<file path="src/rtl/rtc_ctrl_pkg.sv">
// Shared types and constants for the RTC time controller.
// RTC_ALARM_EN widens the mode encoding to cover the alarm set states.
package rtc_ctrl_pkg;

    localparam int SEC_MOD = 60;
    localparam int MIN_MOD = 60;
    localparam int HOUR_W  = 5;
    localparam int MIN_W   = 6;
    localparam int SEC_W   = 6;
    localparam int CNT_W   = 6;

`ifdef RTC_ALARM_EN
    localparam int MODE_W  = 3;
`else
    localparam int MODE_W  = 2;
`endif

    typedef enum logic [2:0] {
        RUN    = 3'd0,
        SET_H  = 3'd1,
        SET_M  = 3'd2,
        SET_AH = 3'd3,
        SET_AM = 3'd4
    } state_e;

endpackage

</file>
<file path="src/rtl/mod_counter.sv">
// Modulo-MOD up counter with load. wrap_o is a combinational carry so that
// chained counters resolve a full rollover in a single clock.
module mod_counter #(
    parameter int             MOD     = 60,
    parameter int             W       = 6,
    parameter logic [W-1:0]   RST_VAL = '0
) (
    input  logic         clk,
    input  logic         rst,
    input  logic         load_i,
    input  logic [W-1:0] load_val_i,
    input  logic         inc_i,
    output logic [W-1:0] value_o,
    output logic         wrap_o
);

    logic [W-1:0] value_q;
    logic [W-1:0] value_d;

    always_comb begin
        wrap_o  = inc_i && (value_q == W'(MOD - 1));
        value_d = value_q;
        if (load_i) begin
            value_d = load_val_i;
        end else if (inc_i) begin
            value_d = wrap_o ? '0 : value_q + 1'b1;
        end
    end

    always_ff @(posedge clk) begin
        if (!rst) begin
            value_q <= RST_VAL;
        end else begin
            value_q <= value_d;
        end
    end

    assign value_o = value_q;

endmodule

</file>
<file path="src/rtl/rtc_time_controller.sv">
// Time-of-day controller with RUN/SET mode FSM, advanced by a 1 Hz tick.
// Define RTC_ALARM_EN to add the alarm registers, alarm set states and alarm_active.
module rtc_time_controller
    import rtc_ctrl_pkg::*;
#(
    parameter int HOURS_MOD     = 24,
    parameter int RESET_HOURS   = 0,
    parameter int RESET_MINUTES = 0
) (
    input  logic              clk,
    input  logic              rst,
    input  logic              tick_1hz,
    input  logic              btn_mode,
    input  logic              btn_inc,
    output logic [HOUR_W-1:0] hours,
    output logic [MIN_W-1:0]  minutes,
    output logic [SEC_W-1:0]  seconds,
    output logic [MODE_W-1:0] mode,
    output logic              blink,
    output logic              alarm_active
);

    state_e state_q, state_d;
    logic   blink_q, blink_d;
    logic   time_run;
    logic   sec_inc, min_inc, hr_inc, sec_load;
    logic   sec_wrap, min_wrap, hr_wrap;

    always_comb begin
        state_d = state_q;
        if (btn_mode) begin
            case (state_q)
                RUN:     state_d = SET_H;
                SET_H:   state_d = SET_M;
`ifdef RTC_ALARM_EN
                SET_M:   state_d = SET_AH;
                SET_AH:  state_d = SET_AM;
                SET_AM:  state_d = RUN;
`else
                SET_M:   state_d = RUN;
`endif
                default: state_d = RUN;
            endcase
        end
    end

    // Blink restarts high on entering any set state, then toggles once per tick.
    always_comb begin
        blink_d = blink_q;
        if (state_d == RUN) begin
            blink_d = 1'b0;
        end else if (state_d != state_q) begin
            blink_d = 1'b1;
        end else if (tick_1hz) begin
            blink_d = ~blink_q;
        end
    end

    always_ff @(posedge clk) begin
        if (!rst) begin
            state_q <= RUN;
            blink_q <= 1'b0;
        end else begin
            state_q <= state_d;
            blink_q <= blink_d;
        end
    end

`ifdef RTC_ALARM_EN
    assign time_run = (state_q == RUN) || (state_q == SET_AH) || (state_q == SET_AM);
`else
    assign time_run = (state_q == RUN);
`endif

    assign sec_inc  = time_run && tick_1hz;
    assign min_inc  = (time_run && sec_wrap) || ((state_q == SET_M) && btn_inc);
    assign hr_inc   = (time_run && min_wrap) || ((state_q == SET_H) && btn_inc);
    assign sec_load = (state_q == SET_M) && btn_mode;

    mod_counter #(.MOD(SEC_MOD), .W(SEC_W), .RST_VAL('0)) u_sec (
        .clk        (clk),
        .rst        (rst),
        .load_i     (sec_load),
        .load_val_i ('0),
        .inc_i      (sec_inc),
        .value_o    (seconds),
        .wrap_o     (sec_wrap)
    );

    mod_counter #(.MOD(MIN_MOD), .W(MIN_W), .RST_VAL(MIN_W'(RESET_MINUTES))) u_min (
        .clk        (clk),
        .rst        (rst),
        .load_i     (1'b0),
        .load_val_i ('0),
        .inc_i      (min_inc),
        .value_o    (minutes),
        .wrap_o     (min_wrap)
    );

    mod_counter #(.MOD(HOURS_MOD), .W(HOUR_W), .RST_VAL(HOUR_W'(RESET_HOURS))) u_hr (
        .clk        (clk),
        .rst        (rst),
        .load_i     (1'b0),
        .load_val_i ('0),
        .inc_i      (hr_inc),
        .value_o    (hours),
        .wrap_o     (hr_wrap)
    );

    assign mode  = state_q[MODE_W-1:0];
    assign blink = blink_q;

`ifdef RTC_ALARM_EN
    logic [HOUR_W-1:0] alarm_hours;
    logic [MIN_W-1:0]  alarm_minutes;
    logic [HOUR_W-1:0] hr_next;
    logic [MIN_W-1:0]  min_next;
    logic              ah_wrap, am_wrap;
    logic              alarm_hit;
    logic              alarm_q, alarm_d;
    logic [CNT_W-1:0]  alarm_cnt_q, alarm_cnt_d;

    mod_counter #(.MOD(HOURS_MOD), .W(HOUR_W), .RST_VAL('0)) u_alarm_hr (
        .clk        (clk),
        .rst        (rst),
        .load_i     (1'b0),
        .load_val_i ('0),
        .inc_i      ((state_q == SET_AH) && btn_inc),
        .value_o    (alarm_hours),
        .wrap_o     (ah_wrap)
    );

    mod_counter #(.MOD(MIN_MOD), .W(MIN_W), .RST_VAL('0)) u_alarm_min (
        .clk        (clk),
        .rst        (rst),
        .load_i     (1'b0),
        .load_val_i ('0),
        .inc_i      ((state_q == SET_AM) && btn_inc),
        .value_o    (alarm_minutes),
        .wrap_o     (am_wrap)
    );

    // Only meaningful when sec_wrap is high: the hh:mm the clock rolls into.
    assign min_next  = min_wrap ? '0 : minutes + 1'b1;
    assign hr_next   = min_wrap ? (hr_wrap ? '0 : hours + 1'b1) : hours;
    assign alarm_hit = (state_q == RUN) && sec_wrap &&
                       (min_next == alarm_minutes) && (hr_next == alarm_hours);

    always_comb begin
        alarm_d     = alarm_q;
        alarm_cnt_d = alarm_cnt_q;
        if ((state_q == RUN) && btn_inc) begin
            alarm_d = 1'b0;
        end else if (alarm_hit) begin
            alarm_d     = 1'b1;
            alarm_cnt_d = '0;
        end else if (alarm_q && tick_1hz) begin
            if (alarm_cnt_q == CNT_W'(59)) begin
                alarm_d = 1'b0;
            end else begin
                alarm_cnt_d = alarm_cnt_q + 1'b1;
            end
        end
    end

    always_ff @(posedge clk) begin
        if (!rst) begin
            alarm_q     <= 1'b0;
            alarm_cnt_q <= '0;
        end else begin
            alarm_q     <= alarm_d;
            alarm_cnt_q <= alarm_cnt_d;
        end
    end

    logic unused_alarm_wraps;
    assign unused_alarm_wraps = ah_wrap ^ am_wrap;
    assign alarm_active = alarm_q;
`else
    logic unused_hr_wrap;
    assign unused_hr_wrap = hr_wrap;
    assign alarm_active   = 1'b0;
`endif

endmodule

</file>
<file path="config.mk">
export PLATFORM = ihp-sg13g2
export DESIGN_NAME = rtc_time_controller
export DESIGN_NICKNAME = d
export VERILOG_FILES = /design/src/rtl/rtc_ctrl_pkg.sv /design/src/rtl/mod_counter.sv /design/src/rtl/rtc_time_controller.sv
export SDC_FILE = /design/constraint.sdc
export NUM_CORES = 1
export LEC_CHECK = 0
export BUFFER_PORTS_ARGS = -buffer_cell sg13g2_buf_4
export CELL_PAD_IN_SITES_DETAIL_PLACEMENT = 0
export CELL_PAD_IN_SITES_GLOBAL_PLACEMENT = 1
export CORE_ASPECT_RATIO = 0.75
export CORE_UTILIZATION = 39
export DETAILED_ROUTE_END_ITERATION = 6
export PLACE_DENSITY_LB_ADDON = 0.08
export SLEW_MARGIN = 5
export SYNTH_ARGS = -nofsm -noshare
export SYNTH_HDL_FRONTEND = slang
export SYNTH_SLANG_ARGS = --single-unit
</file>
<file path="constraint.sdc">
create_clock -name clk -period 1.24 [get_ports clk]
set_input_delay 0.186 -clock clk [delete_from_list [all_inputs] [get_ports clk]]
set_output_delay 0.186 -clock clk [all_outputs]
set_load 0.05 [all_outputs]
</file>
==> results.ini, run 1 <==
[floorplan]
start_util_pct = 41.1
die-area_um2 = 11800
die_h_um = 98.6
rows = 16
die_x_um = 120
taps = 0
io_pins = 26
core_um2 = 5110

[cells_and_area]
antenna_cells = 0
nets = 203
fillers = 307
syn_to_final_growth_pct = 33.6
drive_above_1_share_pct = 21.1
final_util_pct = 54.9

[worst_setup_path]
crit_required_ns = 1.31
crit_type = reg -> reg
reg2reg_setup_slack_ns = 0.10
ff2ff_path_depth = 6
path_buf_inv = 1
cp_slowest_cell = dfrbpq_2
endpoint = u_hr.value_o[3]
start_kind = flop
cp_max_fo = 4
critical_path.top_delay_family = simple AND/OR/NAND/NOR gates
cp_slowest_stage_delay_ns = 0.20
worstPathArrival_ns = 1.21
r2r-start = state_q[2]
worst_setup_path_end_kind = flop
r2r-end = u_hr.value_o[3]
critical_path_depth = 6
worstPathCellList = nor3_2, and4_1, nand4_1, buf_2, a21oi_2, mux2_1
startpoint = state_q[2]

[placement]
gp_congestion = 0.467
dpl.hpwl_um = 2990
port_buffers = 24

[run]
max-cap-violations = 0

[clock_network]
root_buffer = buf_4
cts_inserted_buffers = 5
postCtsHoldBufs = 0
clock_path_buffers = 2
cts.clk_slew.worst_paths_ns = 0.04
cts_tree = done
cts_sinks = 21
clk_latency_ns = 0.19
htreeDepth = 2

[global_routing]
overflow = 0
grt_start_max_net_pins = 9
antenna_found_initial = 0
grt_pass1_vias = 1050
grt_usage_pct = 4.90
grt_pass1_wl_um = 6330

[yosys]
syn-cell-area_um2 = 2100
syn-instance-count = 131
synthFlopType = dfrbpq_1
yosysWarnings = 1
yosys.cell_types.count = 26
synth_seq_area_share_pct = 49.0
synth_seq_cells = 21
avgSynthCellArea_um2 = 16.0

[sta]
slew_headroom_pct = 92.1
finalCritPeriodShare_pct = 91.9
min_period_ns = 1.14
fmax_mhz = 878
worst_slew_pin_slew_ns = 0.199
hold_slack_ns = 0.158
finalHoldViolations = 0
drv_slew = 0
fin_skew_ns = 0.00305
finalSetupViolations = 0
setup_tns_ns = 0
drv_fanout = 0
rsz0062_at_grt = yes

[worst_hold_path]
hold_class = in -> reg

[run_status]
outcome = complete, no violations

[routing]
detail-route-antenna-nets = 0
wl_um = 3910
wl_metal2_um = 2100
metal4_length_um = 80
drtIter0Drc = 40
route.detailed.drc = 0
wire_per_inst_um = 19.7
vias = 1036
routed_via_density = 5.21
top_layer = Metal4
metal3WireLength_um = 1740
dr.pass1.iters = 4

[power]
power_per_cell_area_nw_per_um2 = 492
ir_worst_vdd_v = 0.00823
leakage_nw = 154

routing by layer:
metal / vias up / global-route usage [%]
Metal1: 583 / -
Metal2: 439 / 12.1
Metal4: 0 / 0
Metal5: - / 0
Metal3: 14 / 8.01
placed cells by master (no fill, tap or decap), drive strengths merged, types with 7 or more instances in the layout:
cell    synthesis  layout
nor3            8       8
buf             6      51
o21ai           7       7
tiehi           1      21
nand2           7       7
nor2           11      11
dfrbpq         21      21
a21oi          16      16
nand3          11      11
inv             8      11
synth_stat cells, types with 2 or more instances:
cell      instances  area, um^2
dfrbpq_1         21        1030
a21oi_1          14         127
nand3_1          11        99.8
nor2_1           11        79.8
inv_1             8        43.5
nand2_1           7        50.8
nor3_1            7        63.5
o21ai_1           7        63.5
buf_1             5        36.3
and2_1            4        36.3
and4_1            4        58.1
mux2_1            4        72.6
nand4_1           4        43.5
nor2b_1           4        36.3
nand2b_1          3        27.2
xnor2_1           3        43.5
a21oi_2           2        29.0
and3_1            2        25.4
nand3b_1          2        25.4
xor2_1            2        29.0
metrics by stage:
step	total power, mW	instances	setup slack [ns]	area, um^2
floorplan	1.03	151	-0.0337	2260
global placement	1.07	184	0.0754	2660
detailed placement	1.07	184	0.0325	2660
CTS	1.40	192	0.0198	2750
global route	1.43	199	-0.0248	2810
finish	1.38	199	0.101	2810
worst reg2reg max path: cells and delay by family (launching register included):
family / cells / stage delay, ns
mux: 1 / 0.18
simple gates: 3 / 0.43
compound gates: 1 / 0.09
buf+inv: 1 / 0.13
flops: 1 / 0.20
final cells by class:
| type | count | area [um^2] | area share [%] |
|---|---|---|---|
| Tie cell | 22 | 160 | 5.69 |
| Timing Repair Buffer | 46 | 512 | 18.2 |
| Inverter | 8 | 43.5 | 1.55 |
| Clock inverter | 3 | 16.3 | 0.582 |
| Clock buffer | 5 | 72.6 | 2.59 |
| Multi-Input combinational cell | 94 | 963 | 34.3 |
| Sequential cell | 21 | 1040 | 37.0 |
repair_timing:
action	in CTS	in global routing
setup buffers	0	7
resized for setup	0	3
endpoints found under the setup margin	0	7
worst min path at each step:
stage                           from                to  slack [ns]  depth (start not counted)
global placement    u_min.value_o[4]  u_min.value_o[4]        0.30                          2
finish                      btn_mode        state_q[2]        0.16                          2
global route                btn_mode        state_q[2]        0.15                          2
detailed placement  u_min.value_o[4]  u_min.value_o[4]        0.30                          2
CTS                         btn_mode        state_q[2]        0.15                          2
floorplan                   btn_mode        state_q[2]        0.24                          1
logic make-up (layout without fill, tap and decap cells):
kind of cell	after synthesis	in the layout	synth area share, %
AO/OA/AOI/OAI	24	24	11.1
buffers and inverters	14	62	4.92
XOR/XNOR	5	5	3.45
multiplexers	4	4	3.45
AND/OR/NAND/NOR	61	61	27.5
flip-flops	21	21	49.0
other	2	22	0.691
sequential cells by signal (all words and copies together) (netlist names):
signal and flops:
u_min.value_o 6, state_q 3, u_hr.value_o 5, u_sec.value_o 6
blink 1
where the power goes:
group          internal (mW)  switching, mW
combinational         0.0418         0.0753
clock                  0.156          0.165
sequential             0.935        0.00913
Power figures use the tool's default switching activity.
==> run 2: changes to the inputs <==
- RECOVER_POWER: not set -> 100
==> results.ini, run 2 (synthesis gave the netlist of run 1 again) <==
[global_routing]
grt_pass1_vias = 1050
antenna_found_initial = 0
overflow = 0
grt_usage_pct = 4.90
grt_start_max_net_pins = 9
grt_pass1_wl_um = 6330

[power]
ir_worst_vdd_v = 0.00998
leakage_nw = 157
power_per_cell_area_nw_per_um2 = 512

[sta]
setup_tns_ns = 0
drv_slew = 0
fin_skew_ns = 0.00314
min_period_ns = 1.14
setup_ws_ns = 0.0971
finalSetupViolations = 0
slew_headroom_pct = 91.0
worst_slew_pin_slew_ns = 0.226
finalCritPeriodShare_pct = 92.2
rsz0062_at_grt = yes
drv_fanout = 0
finalHoldViolations = 0
fmax_mhz = 875

[placement]
placed_area_um2 = 2660
dpl.hpwl_um = 2990
gp_congestion = 0.467
port_buffers = 24
dp_slack_ns = 0.0325

[clock_network]
cts_tree = done
cts.clk_slew.worst_paths_ns = 0.05
clk_latency_ns = 0.19
htreeDepth = 2
cts_sinks = 21
cts_inserted_buffers = 5
root_buffer = buf_4
postCtsHoldBufs = 0
clock_path_buffers = 2

[worst_setup_path]
crit_required_ns = 1.31
worstPathArrival_ns = 1.22
cp_max_fo = 6
start_kind = flop
crit_type = reg -> reg
worst_setup_path_end_kind = flop

[cells_and_area]
final_cell_mix = 36 x buf_1, 21 x tiehi, 15 x dfrbpq_1, 14 x a21oi_1, 13 x buf_4
nets = 203
final_common_cell = buf_1
syn_to_final_growth_pct = 28.1
design_area_um2 = 2690
drive_above_1_share_pct = 13.1
final-seq-area_um2 = 1040
fillers = 320
multi_input_area_um2 = 963
antenna_cells = 0

[floorplan]
die-area_um2 = 11800
core_um2 = 5110
rows = 16
io_pins = 26
start_util_pct = 41.1
taps = 0
die_h_um = 98.6
die_x_um = 120

[routing]
metal3WireLength_um = 1750
wire_per_inst_um = 19.7
metal4_length_um = 68
dr.pass1.iters = 4
route.detailed.drc = 0
drtIter0Drc = 39
wl_um = 3930
detail-route-antenna-nets = 0
routed_via_density = 5.25
vias = 1044
wl_metal2_um = 2110

[run]
max-cap-violations = 0

[run_status]
outcome = complete, no violations

[worst_hold_path]
hold_class = in -> reg

[run 2: worst max-delay path: stages (launching register included)]
cell and delay [ns]:
dfrbpq_2 0.22, nand3_1 0.16, nor3_2 0.13, nand4_1 0.14, buf_2 0.13, a21oi_2 0.08
mux2_1 0.18
[run 2: path summary, 6_finish.rpt]
kind                                       start               end  depth (start not counted)  slack, ns
worst max-delay path            u_min.value_o[1]   u_hr.value_o[3]                          6        0.1
worst min-delay path                    btn_mode        state_q[2]                          2       0.16
worst max register to register  u_min.value_o[1]   u_hr.value_o[3]                          6        0.1
worst min register to register  u_min.value_o[4]  u_min.value_o[4]                          2       0.32
[run 2: area by class of cell]
class	count	share of cell area (%)
clock inverters	3	0.607
multi-input cells	94	35.8
repair buffers	46	14.7
tie cells	22	5.93
clock buffers	5	2.70
flip-flops and latches	21	38.6
inverters	8	1.62
[run 2: metal layers]
layer   vias to the layer above  track usage, %  share of wire [%]
Metal1                      585               -                  -
Metal2                      447            12.1                 54
Metal3                       12            8.01                 45
Metal4                        0               0                1.7
Metal5                        -               0                  0
[run 2: power breakdown]
group,total (mW),internal (mW),switching [mW]
logic,0.111,0.0357,0.0749
clock network,0.323,0.156,0.167
registers,0.944,0.935,0.00883
total,1.38,1.13,0.251
[run 2: through the flow]
step	total power, mW	hold WS (ns)	std cells	utilization (%)
after CTS	1.40	0.155	192	53.8
after detailed placement	1.07	0.302	184	52.1
after global routing	1.43	0.153	199	52.7
final	1.38	0.159	199	52.7
after floorplan	1.03	0.244	151	-
after global placement	1.07	0.299	184	52.1
[run 2: timing repair]
action                                  4_1_cts  5_1_grt
setup buffers                                 0        7
endpoints found under the setup margin        0        7
resized for setup                             0        3
==> run 3: changes to the inputs <==
- BUFFER_PORTS_ARGS: -buffer_cell sg13g2_buf_4 -> not set
- CORE_ASPECT_RATIO: 0.75 -> not set
- CORE_UTILIZATION: 39 -> 43
- DONT_BUFFER_PORTS: not set -> 1
- RECOVER_POWER: 100 -> not set
==> results.ini, run 3 (synthesis gave the netlist of run 1 again) <==
[cells_and_area]
nets = 183
final_util_pct = 52.4
drive_above_1_share_pct = 8.38
final_common_cell = buf_1
syn_to_final_growth_pct = 18.1
final_cell_mix = 25 x buf_1, 21 x tiehi, 16 x dfrbpq_1, 14 x a21oi_1
antenna_cells = 0
design_area_um2 = 2480

[clock_network]
cts_inserted_buffers = 5
clock_path_buffers = 2
htreeDepth = 2
clk_latency_ns = 0.19
cts_tree = done
cts_setup_buffers = 0
ctsResizeCount = 0
cts_sinks = 21
cts.clk_slew.worst_paths_ns = 0.04
postCtsHoldBufs = 0
root_buffer = buf_4

[sta]
setup_ws_ns = 0.0808
fmax_mhz = 863
hold_slack_ns = 0.0512
setup_tns_ns = 0
finalHoldViolations = 0
fin_skew_ns = 0.00268
slew_headroom_pct = 86.5
drv_slew = 0
min_period_ns = 1.16
finalCritPeriodShare_pct = 93.5
drv_fanout = 0
finalSetupViolations = 0
rsz0062_at_grt = no
worst_slew_pin_slew_ns = 0.338

[floorplan]
die-area_um2 = 11000
start_util_pct = 44.4
core_um2 = 4740
io_pins = 26
die_h_um = 105
die_x_um = 105
rows = 18
taps = 0

[routing]
routed_via_density = 5.56
dr.pass1.iters = 4
route.detailed.drc = 0
drtIter0Drc = 36
wire_per_inst_um = 21.2
vias = 996
wl_um = 3800
detail-route-antenna-nets = 0

[worst_setup_path]
ff2ff_path_depth = 6
crit_required_ns = 1.32
reg2reg_setup_slack_ns = 0.08
worstPathArrival_ns = 1.24
cp_max_fo = 4
crit_type = reg -> reg
worst_setup_path_end_kind = flop
r2r-end = u_hr.value_o[3]
r2r-start = state_q[2]
start_kind = flop

[placement]
dpl.hpwl_um = 3050
port_buffers = 0
placed_area_um2 = 2390
gp_congestion = 0.471
dp_slack_ns = 0.0381

[worst_hold_path]
min_from = btn_mode
hold_class = in -> reg
hold_depth = 1
hold_path_end = state_q[2]

[global_routing]
grt_pass1_vias = 1028
grt_start_max_net_pins = 9
grt_usage_pct = 5.33
grt_pass1_wl_um = 6320
overflow = 0
antenna_found_initial = 0

[run]
max-cap-violations = 0

[power]
power_per_cell_area_nw_per_um2 = 542
ir_worst_vdd_v = 0.00334
leakage_nw = 146

[run_status]
outcome = complete, no violations

run 3: cell count changes in the layout (fill, tap and decap cells not counted), sizes merged:
cell	previous run	this run
buf	51	31
run 3: metal layers:
layer / wire, um / up-vias / global-route usage (%)
Metal5: 0 / - / 0
Metal4: 76 / 0 / 0
Metal3: 1610 / 6 / 7.88
Metal2: 2120 / 443 / 14.3
Metal1: - / 547 / -
run 3: worst max-delay path by stage:
stage | startpoint | end | slack [ns] | depth (start not counted)
2_1_floorplan | state_q[1] | u_hr.value_o[3] | -0.03 | 6
3_3_place_gp | state_q[2] | u_hr.value_o[3] | 0.1 | 6
3_5_place_dp | state_q[2] | u_hr.value_o[3] | 0.04 | 6
4_1_cts | state_q[2] | u_hr.value_o[3] | 0.03 | 6
5_1_grt | state_q[2] | u_hr.value_o[3] | 0.003 | 6
6_report | state_q[2] | u_hr.value_o[3] | 0.08 | 6
run 3: metrics by stage:
| step | power, mW | cells |
|---|---|---|
| after floorplan | 1.03 | 151 |
| after global placement | 1.05 | 171 |
| after detailed placement | 1.05 | 171 |
| after CTS | 1.36 | 179 |
| after global routing | 1.39 | 179 |
| final | 1.35 | 179 |
run 3: worst max-delay path: stages (launching register included):
cell and delay [ns]:
dfrbpq_1 0.21, nor3_2 0.11, and4_1 0.19, nand4_1 0.13
buf_2 0.13, a21oi_2 0.09, mux2_1 0.18
run 3: power by group:
group          internal (mW)  switching [mW]
logic                 0.0229          0.0647
clock network          0.156           0.156
registers              0.935          0.0119
total                   1.11           0.232
run 3: layout make-up:
class | count | area [um^2]
repair buffers | 26 | 191
tie cells | 22 | 160
clock inverters | 3 | 16.3
fillers | 287 | 2250
multi-input cells | 94 | 962
flip-flops and latches | 21 | 1040
inverters | 8 | 43.5
clock buffers | 5 | 72.6
